===== config.mk =====
export PLATFORM = ihp-sg13g2
export DESIGN_NAME = ntt_bank_addr_gen
export DESIGN_NICKNAME = d
export VERILOG_FILES = /design/src/rtl/ntt_bank_addr_gen.sv
export SDC_FILE = /design/constraint.sdc
export NUM_CORES = 1
export LEC_CHECK = 0
export CAP_MARGIN = 20
export CORE_MARGIN = 20
export CORE_UTILIZATION = 45
export CTS_BUF_LIST = sg13g2_buf_2
export CTS_CLUSTER_DIAMETER = 150
export CTS_CLUSTER_SIZE = 8
export DETAILED_ROUTE_END_ITERATION = 6
export DONT_BUFFER_PORTS = 1
export HOLD_SLACK_MARGIN = 0.03
export SYNTH_ARGS = -nofsm -noshare
export SYNTH_HDL_FRONTEND = slang
export SYNTH_SLANG_ARGS = --single-unit

===== constraint.sdc =====
create_clock -name clk -period 4.05 [get_ports clk]
set_clock_uncertainty 0.15 [all_clocks]
set_input_delay 0.6075 -clock clk [delete_from_list [all_inputs] [get_ports clk]]
set_output_delay 0.6075 -clock clk [all_outputs]
set_load 0.1 [all_outputs]

===== src/rtl/ntt_bank_addr_gen.sv =====
// NTT coefficient/twiddle address generator for a 4-bank conflict-free memory.
// Emits two radix-2 butterflies (four coefficient accesses) per cycle, stage by stage.
module ntt_bank_addr_gen #(
   parameter int LOGN = 11,
   parameter int BAW  = LOGN - 2,
   parameter int GAP  = 10
) (
   input  logic            clk,
   input  logic            rstn,
   input  logic            start,
   input  logic            inv,
   output logic            busy,
   output logic            done,
   output logic            ren,
   output logic            wen,
   output logic [1:0]      newadd0_idx,
   output logic [1:0]      newadd1_idx,
   output logic [1:0]      newadd2_idx,
   output logic [1:0]      newadd3_idx,
   output logic [BAW-1:0]  newadd0,
   output logic [BAW-1:0]  newadd1,
   output logic [BAW-1:0]  newadd2,
   output logic [BAW-1:0]  newadd3,
   output logic [LOGN-1:0] tw_addr0,
   output logic [LOGN-1:0] tw_addr1,
   output logic [3:0]      stage
);

   localparam int GW = $clog2(GAP + 1);

   typedef enum logic [1:0] {
      S_IDLE,
      S_RUN,
      S_GAP,
      S_DONE
   } state_t;

   state_t         state_q, state_n;
   logic [BAW-1:0] c_q, c_n;
   logic [3:0]     s_q, s_n;
   logic [GW-1:0]  g_q, g_n;
   logic           inv_q, inv_n;
   logic           last_stage;

   function automatic logic [1:0] bank_idx(input logic [LOGN-1:0] x);
      return {^x[LOGN-1:1], x[0]};
   endfunction

   function automatic logic [BAW-1:0] bank_addr(input logic [LOGN-1:0] x);
      return x[LOGN-1:2];
   endfunction

   always_ff @(posedge clk or negedge rstn) begin
      if (!rstn) begin
         state_q <= S_IDLE;
         c_q     <= '0;
         s_q     <= '0;
         g_q     <= '0;
         inv_q   <= 1'b0;
      end else begin
         state_q <= state_n;
         c_q     <= c_n;
         s_q     <= s_n;
         g_q     <= g_n;
         inv_q   <= inv_n;
      end
   end

   always_comb begin
      state_n    = state_q;
      c_n        = c_q;
      s_n        = s_q;
      g_n        = g_q;
      inv_n      = inv_q;
      last_stage = inv_q ? (s_q == 4'd0) : (s_q == 4'(LOGN - 1));
      unique case (state_q)
         S_IDLE: begin
            if (start) begin
               state_n = S_RUN;
               inv_n   = inv;
               s_n     = inv ? 4'(LOGN - 1) : 4'd0;
               c_n     = '0;
            end
         end
         S_RUN: begin
            c_n = c_q + 1'b1;
            if (c_q == '1) begin
               state_n = S_GAP;
               c_n     = '0;
               g_n     = '0;
            end
         end
         S_GAP: begin
            g_n = g_q + 1'b1;
            if (g_q == GW'(GAP - 1)) begin
               if (last_stage) begin
                  state_n = S_DONE;
               end else begin
                  state_n = S_RUN;
                  s_n     = inv_q ? s_q - 4'd1 : s_q + 4'd1;
               end
            end
         end
         S_DONE: state_n = S_IDLE;
         default: state_n = S_IDLE;
      endcase
   end

   // Outputs are registered from next-state values so they line up with ren.
   logic            run_n, busy_n, done_n;
   logic [LOGN-1:0] h, msk;
   logic [LOGN-1:0] b [2];
   logic [LOGN-1:0] o [2];
   logic [LOGN-1:0] top [2];
   logic [LOGN-1:0] bot [2];
   logic [LOGN-1:0] tw_n [2];
   logic [LOGN-1:0] x_n [4];
   logic [1:0]      idx_n [4];
   logic [BAW-1:0]  addr_n [4];

   always_comb begin
      run_n  = (state_n == S_RUN);
      busy_n = (state_n == S_RUN) || (state_n == S_GAP);
      done_n = (state_n == S_DONE);
      h      = LOGN'(1) << s_n;
      msk    = h - 1'b1;
      b[0]   = {1'b0, c_n, 1'b0};
      b[1]   = {1'b0, c_n, 1'b1};
      for (int j = 0; j < 2; j++) begin
         o[j]    = b[j] & msk;
         top[j]  = ((b[j] >> s_n) << (s_n + 4'd1)) | o[j];
         bot[j]  = top[j] + h;
         tw_n[j] = run_n ? h + o[j] : '0;
      end
      x_n[0] = top[0];
      x_n[1] = bot[0];
      x_n[2] = top[1];
      x_n[3] = bot[1];
      for (int k = 0; k < 4; k++) begin
         idx_n[k]  = run_n ? bank_idx(x_n[k]) : 2'd0;
         addr_n[k] = run_n ? bank_addr(x_n[k]) : '0;
      end
   end

   always_ff @(posedge clk or negedge rstn) begin
      if (!rstn) begin
         busy        <= 1'b0;
         done        <= 1'b0;
         ren         <= 1'b0;
         wen         <= 1'b0;
         newadd0_idx <= '0;
         newadd1_idx <= '0;
         newadd2_idx <= '0;
         newadd3_idx <= '0;
         newadd0     <= '0;
         newadd1     <= '0;
         newadd2     <= '0;
         newadd3     <= '0;
         tw_addr0    <= '0;
         tw_addr1    <= '0;
         stage       <= '0;
      end else begin
         busy        <= busy_n;
         done        <= done_n;
         ren         <= run_n;
         wen         <= run_n;
         newadd0_idx <= idx_n[0];
         newadd1_idx <= idx_n[1];
         newadd2_idx <= idx_n[2];
         newadd3_idx <= idx_n[3];
         newadd0     <= addr_n[0];
         newadd1     <= addr_n[1];
         newadd2     <= addr_n[2];
         newadd3     <= addr_n[3];
         tw_addr0    <= tw_n[0];
         tw_addr1    <= tw_n[1];
         stage       <= busy_n ? s_n : 4'd0;
      end
   end

endmodule


Word level (Yosys, flattened, before mapping). Index checks and enable logic that the tools add are counted.

$add $sub $neg: 10. Equality and inequality tests: 10. Shift-type cells: 5. Mux-type cells: 28. Bitwise gates (word level): 4. Reduce and logical (&&, ||, !) cells: 10.

Operators with widths (number): $mux 9 (6); $add 11x11->11 (4); $reduce_xor 10->1 (4); $mux 4 (7); $and 10x11->11 (2); $mux 11 (2); $or 11x11->11 (2); $shl 11x4->11 (2); $shr 10x4->11 (2); $pmux 9 s2 (1); $mux 2 (8); $pmux 4 s2 (2); $add 4x1->4 const B (3); $shl 1x4->11 const A (1); $sub 11x1->11 const B (1); $add 9x1->9 const B (1); $eq 9x9->1 const B (1); $eq 2x2->1 const B (4); $eq 4x4->1 const B (2); $pmux 2 s4 (1); $eq 2x1->1 const B (2); $logic_not 4->1 (1); $reduce_and 2->1 (2); $sub 4x1->4 const B (1); 5 further kinds (5).

Register bits after elaboration: 93. Input bits: 4. Output and inout port bits: 74.

Longest topological paths before layout. Gate-level depths: netlist of the first run.

Word-level depth: 12. Mapped depth: 21. Gate-level depth less buffers: 16.

Worst setup path after synthesis of the first run. OpenSTA, ideal clock, no wires.

Path kind: in2reg. From: in start. To: reg newadd3_idx[1]. Setup time: 0.124 ns. Arrival time: 2.700 ns. Data required time: 3.776 ns. Setup slack: 1.076 ns. Stages: 19. Path buffers: 5. Cells stage by stage: buf_2 > o21ai_1 > a22oi_1 > and2_1 > buf_4 > buf_8 > mux2_2 > mux2_1 > a221oi_1 > buf_4 > o21ai_1 > a221oi_1 > buf_2 > nand3_1 > a221oi_1 > xor2_1 > xnor2_1 > xor2_1 > nor2_1.

RTL lines: from (decl) (RTL line 10) `input logic start,`; to (signal assigned) (RTL line 170) `newadd3_idx <= idx_n[3];`; to (decl) (RTL line 19) `output logic [1:0] newadd3_idx,`.

==> impl_metrics.toml, run 1 <==
[routing]
drt-pass1-iter-count = 4
wl_per_cell_um = 29.4
drc = 0
drt-initial-drc-count = 334
drtAntennaViolNets = 0
vias = 3281
routed_via_density = 7.12
wl_mm = 13.6

[global_route]
antenna_found_initial = 0
grt_pass1_vias = 3257
grt_max_degree = 62
groute.usage.overall_pct = 6.60
grt.overflow.total = 0
grt_pass1_wl_mm = 21.3

[status]
status = "finished with violations"
failed_checks = "fanout limit"

[clock_network]
clk_latency_ps = 320
cts.repair.resized = 0
path_clk_slew_ps = 60
ctsHtreeMaxLevel = 4
max-clock-path-buffers = 2
hold_buffers = 0
clockRootBuffer = "buf_2"
cts_setup_buffers = 0
cts_tree = "done"
clock_sinks = 61
cts_buffers = 17

[synthesis]
netlist_area_um2 = 7270
yosysWarnings = 1
synth_ff_type = "dfrbpq_1"
yosysSeqAreaShare_pct = 41.1
syn_area_per_cell_um2 = 15.0
synth_nets = 488
synth-seq-cells = 61
synth_cell_types = 40
netlist_instances = 484

[timing]
hold_violations = 0
holdWs_ps = 176
drv_fanout = 1
slew_headroom_pct = 65.7
setup_tns_ps = 0
final_max_slew_viol_count = 0
worst_pin_slew_ps = 859
finalCritPeriodShare_pct = 85.2
setup_violations = 0
rsz0062_at_grt = "no"
max_freq_mhz = 290
post-route-min-period_ps = 3450

[place]
dp_hpwl_mm = 10.2
port-buffer-count = 0
place.gp.congestion = 0.490

[worst_setup_path]
worstPathRequired_ps = 4090
arrival_ps = 3500
cp_max_fo = 8
crit_type = "reg2reg"
worst_setup_path_start_kind = "flop"
end_kind = "flop"

[power_and_ir_drop]
power_density_nw_per_um2 = 387
vdd_ir_drop_max_mv = 6.88
cellLeakagePower_nw = 557

[floorplanning]
initial_core_util_pct = 47.4
die_w_um = 167
ios = 78
core_area_um2 = 15300
num_rows = 32
die_area_um2 = 27900
die_height_um = 167
taps = 0

[cells_and_area]
fin_util_pct = 45.1
area_growth_pct = -4.87
diodes = 0
nets = 464
fillerInstances = 911
final_common_cell = "dfrbpq_1"
layout_common_cells = "dfrbpq_1 (61), nor2_1 (58), o21ai_1 (42)"
layout-drive-gt1-share_pct = 6.94

[min_path]
holdCritPathClass = "reg2reg"

[flow_run]
drv_cap = 0
[cell usage after synthesis (2+ instances only)]
cell      number  area, um2
and4_1         5       72.6
mux4_1         2       76.2
inv_1         12       65.3
xor2_1         8        116
nand3b_1       4       50.8
nor2_1        58        421
buf_8         11        259
dfrbpq_1      61       2990
and3_1         2       25.4
buf_1         52        377
buf_4          5       72.6
nor3_1        10       90.7
a22oi_1        9       97.6
nand2b_2       4       58.1
a21oi_1       35        318
buf_2          7       63.5
nand4_1        6       65.3
nand3_1       24        218
mux2_1        16        290
or2_1          7       63.5
o21ai_1       42        381
nand2b_1       9       81.6
nand2_1       30        218
or3_1          3       38.1
a221oi_1       8        116
a21o_1         6       76.2
xnor2_1       14        203
nor4_1         4       43.5
or4_1          2       29.0
inv_2          3       21.8
and2_1        16        145
[worst max-delay path, stage by stage (launching register included)]
cell,delay [ps]
dfrbpq_1,240
buf_1,170
nand2b_2,180
nor4_2,160
o21ai_1,90
and2_1,160
inv_2,70
buf_1,180
mux2_1,220
mux4_1,230
nand2b_2,50
nand4_1,120
a221oi_1,420
nand3_1,160
a221oi_1,240
xor2_1,170
xnor2_1,150
xor2_1,140
nor2_1,40
[registers in the layout, indices dropped and copies added, names as in the netlist, 2 cells and up]
register	count
newadd3	8
newadd1_idx	2
newadd2	4
c_q	9
tw_addr1	9
s_q	4
state_q	2
newadd3_idx	2
newadd0	5
newadd2_idx	2
g_q	4
stage	4
[per-layer routing]
layer | wire, um | vias to the layer above | track usage, %
Metal1 | - | 1605 | -
Metal2 | 6480 | 1541 | 16.1
Metal3 | 6410 | 135 | 10.8
Metal4 | 683 | 0 | 0.0321
Metal5 | 0 | - | 0
[area by class of cell]
cell class	instances	area (um2)	area share (%)
Sequential cell	61	2990	43.2
Tie cell	1	7.26	0.105
Clock inverter	3	16.3	0.236
Inverter	17	116	1.68
Timing Repair Buffer	32	249	3.59
Multi-Input combinational cell	330	3390	49.0
Clock buffer	17	154	2.23
[stage by stage]
stage	std cells	power [W]	instance area, um2	setup WS (ps)
floorplan	484	0.00241	7270	1080
global placement	441	0.00247	6750	724
detailed placement	441	0.00247	6750	666
CTS	461	0.00269	6920	663
global route	461	0.00280	6920	363
finish	461	0.00268	6920	598
[final timing paths]
| path | from | endpoint | slack [ps] | depth (start not counted) |
|---|---|---|---|---|
| hold reg to reg | inv_q | inv_q | 180 | 1 |
| hold / removal | inv_q | inv_q | 180 | 1 |
| min in group asynchronous | rstn | s_q[2] | 240 | 0 |
| setup / recovery | state_q[0] | newadd3_idx[1] | 600 | 18 |
| max in group asynchronous | rstn | stage[1] | 3450 | 0 |
| setup reg to reg | state_q[0] | newadd3_idx[1] | 600 | 18 |
[cell families (layout without fill, tap and decap cells)]
group                  count (synthesis)  in the layout  share of synthesized area, %
AO/OA/AOI/OAI                        101            101                          13.8
XOR/XNOR                              22             22                          4.39
buffers and inverters                 92             69                          12.2
flip-flops                            61             61                          41.1
multiplexers                          19             19                          5.31
other                                  1              1                        0.0998
AND/OR/NAND/NOR                      188            188                          23.1
[power breakdown]
part / internal, W / total (W) / switching [W]
sequential: 0.00104 / 0.00181 / 0.000773
clock: 0.0000834 / 0.000218 / 0.000134
combinational: 0.000282 / 0.000649 / 0.000367
No activity file was read; power rests on OpenSTA's default activity.
==> inputs of run 2 (changes only) <==
CORE_ASPECT_RATIO = 1.5   (was unset)
==> impl_metrics.toml, run 2 (synthesized netlist as in run 1, its figures left out) <==
[timing]
setup_tns_ps = 0
setup_slack_ps = 560
hold_violations = 0
worst_pin_slew_ps = 865
post-route-min-period_ps = 3490
final_max_slew_viol_count = 0
drv_fanout = 1
finalCritPeriodShare_pct = 86.2
max_freq_mhz = 287
setup_violations = 0
slew_headroom_pct = 65.5
rsz0062_at_grt = "no"

[worst_setup_path]
end_kind = "flop"
worstPathRequired_ps = 4100
worst_setup_path_start_kind = "flop"
arrival_ps = 3540
r2r-end = "newadd3_idx[1]"
cp_max_fo = 8
reg2regPathDepth = 17
ff2ff_setup_slack_ps = 560
timing.rr.start = "s_q[0]"
crit_type = "reg2reg"

[floorplanning]
core_area_um2 = 15600
die_w_um = 144
num_rows = 40
die_height_um = 196
die_area_um2 = 28100
taps = 0
initial_core_util_pct = 46.6
ios = 78

[min_path]
holdCritPathClass = "reg2reg"
hold_path_end = "g_q[2]"
worstHoldStart = "g_q[2]"
holdPathStages = 1

[place]
pre_cts_ws_ps = 558
dpl.cell_count = 441
dp_hpwl_mm = 10.9
port-buffer-count = 0
place.gp.congestion = 0.487

[cells_and_area]
layout-drive-gt1-share_pct = 6.94
instances_no_fill = 461
layout_common_cells = "dfrbpq_1 (61), nor2_1 (58), o21ai_1 (42)"
nets = 464
diodes = 0
final_common_cell = "dfrbpq_1"
area_growth_pct = -4.87
top_regs = "c_q (9), tw_addr1 (9), newadd3 (8)"

[global_route]
grt_pass1_vias = 3122
grt_use_metal3_pct = 9.61
antenna_found_initial = 0
grt_max_degree = 62
grt.busiest_layer = "Metal2"
grt.overflow.total = 0
groute.usage.overall_pct = 7.20
use_metal2_pct = 19.9
grt_util_metal4_pct = 0.335
grt_pass1_wl_mm = 22.1

[power_and_ir_drop]
power_frac_seq_pct = 67.5
total_power_w = 0.00269
power.switching_w = 0.00129
power_frac_comb_pct = 24.5
power.internal_w = 0.00140
p_sw_share_pct = 47.9
power_density_nw_per_um2 = 389
vdd_ir_drop_max_mv = 3.57
p_clk_share_pct = 8.0
cellLeakagePower_nw = 570

[clock_network]
clockRootBuffer = "buf_2"
ctsHtreeMaxLevel = 4
cts_setup_buffers = 0
cts_buffers = 17
max-clock-path-buffers = 2
clk_latency_ps = 330
cts.repair.resized = 0
path_clk_slew_ps = 60
clock_sinks = 61
hold_buffers = 0
cts_tree = "done"

[routing]
wl_per_cell_um = 31.3
drc = 0
vias = 3400
wl_mm = 14.4
drt-initial-drc-count = 256
drt-pass1-iter-count = 5
drtAntennaViolNets = 0
routed_via_density = 7.38

[status]
failed_checks = "fanout limit"
status = "finished with violations"

[flow_run]
drv_cap = 0
-- run 2: cell counts in the layout (fill, tap and decap cells not counted) --
Identical to the previous run, type by type.
-- run 2: area by class of cell --
class / instances / area (um2)
Fill cell: 959 / 8690
Multi-Input combinational cell: 330 / 3390
Sequential cell: 61 / 2990
Timing Repair Buffer: 32 / 249
Clock buffer: 17 / 154
Inverter: 17 / 116
Clock inverter: 3 / 16.3
Tie cell: 1 / 7.26
-- run 2: worst max-delay path by stage --
stage                     end  slack, ps  cells after the start  startpoint
5_1_grt        newadd3_idx[1]        300                     17       inv_q
3_3_place_gp   newadd3_idx[1]        600                     15       start
2_1_floorplan  newadd3_idx[1]       1080                     19       start
4_1_cts        newadd3_idx[1]        570                     17       inv_q
3_5_place_dp   newadd3_idx[1]        560                     16       start
6_report       newadd3_idx[1]        560                     17      s_q[0]
-- run 2: worst max-delay path: stages, from the launching register on --
cell      delay, ps
dfrbpq_1        220
buf_1           160
nand2_1         110
a21oi_1         100
a21oi_1          50
o21ai_1         290
and2_1          290
buf_1           220
mux4_1          210
nand3_1          60
nand4_1         130
a221oi_1        430
nand3_1         160
a221oi_1        230
xor2_1          180
xnor2_1         200
xor2_1          140
nor2_1           40
-- run 2: power by group through the flow --
stage | sequential (W) | combinational [W] | clock (W)
floorplan | 0.00149 | 0.000919 | 0
global placement | 0.00184 | 0.000642 | 0
detailed placement | 0.00183 | 0.000651 | 0
CTS | 0.00182 | 0.000658 | 0.000228
global route | 0.00183 | 0.000734 | 0.000254
finish | 0.00182 | 0.000660 | 0.000216
-- run 2: layer usage --
metal / share of wire (%) / routed length [um]
Metal4: 7.8 / 1120
Metal3: 38 / 5420
Metal2: 55 / 7890
Metal5: 0 / 0
-- run 2: through the flow --
step | util (%) | instance area (um2) | hold WS (ps)
after detailed placement | 43.2 | 6750 | 155
after CTS | 44.3 | 6920 | 169
final | 44.3 | 6920 | 168
after global placement | 43.2 | 6750 | 147
after global routing | 44.3 | 6920 | 189
after floorplan | - | 7270 | 130
==> inputs of run 3 (changes only) <==
CAP_MARGIN = unset   (was 20)
CTS_BUF_LIST = sg13g2_buf_8   (was sg13g2_buf_2)
==> impl_metrics.toml, run 3 (synthesized netlist as in run 1, its figures left out) <==
[status]
status = "finished with violations"
failed_checks = "fanout limit"

[worst_setup_path]
crit_cells = 18
worst_setup_path_start_kind = "flop"
ff2ff_setup_slack_ps = 570
arrival_ps = 3430
crit_type = "reg2reg"
critPathTopFamily = "compound AO/OA/AOI/OAI gates"
reg2regPathDepth = 18
worstPathRequired_ps = 4000
timing.rr.start = "s_q[0]"
r2r-end = "newadd3_idx[1]"
cp_num_buf_inv = 3
end_kind = "flop"
crit_chain = "buf_1, nand2_1, a21oi_1, a21oi_1, o21ai_1, and2_1, inv_8, buf_1, mux2_1, a221oi_1, o21ai_1, a221oi_1, nand3_1, a221oi_1, xor2_1, xnor2_1, xor2_1, nor2_1"
cp_slowest_cell = "a221oi_1"
cp_max_fo = 8
cp_common_cell = "a221oi_1"
slowest_delay_ps = 390

[routing]
drc = 0
vias = 3378
routed_via_density = 7.33
wl_mm = 14.4
drt-pass1-iter-count = 4
drt-initial-drc-count = 225
drtAntennaViolNets = 0
wl_per_cell_um = 31.3

[global_route]
grt.overflow.total = 0
antenna_found_initial = 0
grt_pass1_vias = 3128
grt_pass1_wl_mm = 22.1
grt_max_degree = 62
groute.usage.overall_pct = 7.20

[clock_network]
hold_buffers = 0
clock_sinks = 61
max-clock-path-buffers = 2
ctsHtreeMaxLevel = 4
clockRootBuffer = "buf_8"
cts_buffers = 17
path_clk_slew_ps = 30
cts_setup_buffers = 0
cts_tree = "done"
cts.repair.resized = 0
clk_latency_ps = 220

[timing]
finalCritPeriodShare_pct = 85.9
setup_tns_ps = 0
max_freq_mhz = 287
rsz0062_at_grt = "no"
worst_pin_slew_ps = 860
hold_violations = 0
post-route-min-period_ps = 3480
drv_fanout = 1
final_max_slew_viol_count = 0
setup_violations = 0
slew_headroom_pct = 65.7

[power_and_ir_drop]
vdd_ir_drop_max_mv = 3.57
cellLeakagePower_nw = 564
power_density_nw_per_um2 = 413

[cells_and_area]
area_growth_pct = -1.47
final_common_cell = "dfrbpq_1"
diodes = 0
top_regs = "c_q (9), tw_addr1 (9), newadd3 (8)"
instances_no_fill = 461
layout_common_cells = "dfrbpq_1 (61), nor2_1 (58), o21ai_1 (42)"
layout-drive-gt1-share_pct = 6.94
nets = 464

[min_path]
worstHoldStart = "g_q[2]"
holdCritPathClass = "reg2reg"
hold_path_end = "g_q[2]"
holdPathStages = 1

[floorplanning]
die_w_um = 144
initial_core_util_pct = 46.6
num_rows = 40
die_height_um = 196
ios = 78
die_area_um2 = 28100
core_area_um2 = 15600
taps = 0

[place]
dpl.cell_count = 441
port-buffer-count = 0
place.gp.congestion = 0.487
dp_hpwl_mm = 10.9

[flow_run]
drv_cap = 0
run 3: worst max path at each step:
stage,start,end,slack (ps)
final,s_q[0],newadd3_idx[1],570
after global routing,s_q[0],newadd3_idx[1],330
after CTS,s_q[0],newadd3_idx[1],620
after detailed placement,start,newadd3_idx[1],560
after global placement,start,newadd3_idx[1],600
after floorplan,start,newadd3_idx[1],1080
run 3: per-stage QoR:
stage / area [um2] / utilization, % / setup slack (ps) / hold slack, ps / power (W)
floorplan: 7270 / - / 1080 / 130 / 0.00241
CTS: 7170 / 45.9 / 617 / 160 / 0.00297
global route: 7170 / 45.9 / 329 / 189 / 0.00309
global placement: 6750 / 43.2 / 600 / 147 / 0.00248
finish: 7170 / 45.9 / 572 / 159 / 0.00296
detailed placement: 6750 / 43.2 / 558 / 155 / 0.00248
run 3: layout make-up:
| type | count | area, um2 |
|---|---|---|
| clock buffer | 17 | 401 |
| clock inverter | 3 | 16.3 |
| fill | 935 | 8440 |
| inverter | 17 | 116 |
| multi-input combinational | 330 | 3390 |
| sequential | 61 | 2990 |
| tie | 1 | 7.26 |
| timing repair buffer | 32 | 249 |
run 3: power breakdown:
part	internal [W]	total [W]	switching [W]
Sequential	0.00105	0.00182	0.000779
Clock	0.000306	0.000476	0.000169
Combinational	0.000282	0.000660	0.000378
Total	0.00163	0.00296	0.00133
run 3: metal layers:
layer	up-vias	GRT usage, %	wire length, um
Metal4	0	0.335	1060
Metal2	1613	19.8	7970
Metal3	155	9.68	5410
Metal5	-	0	0
Metal1	1610	-	-
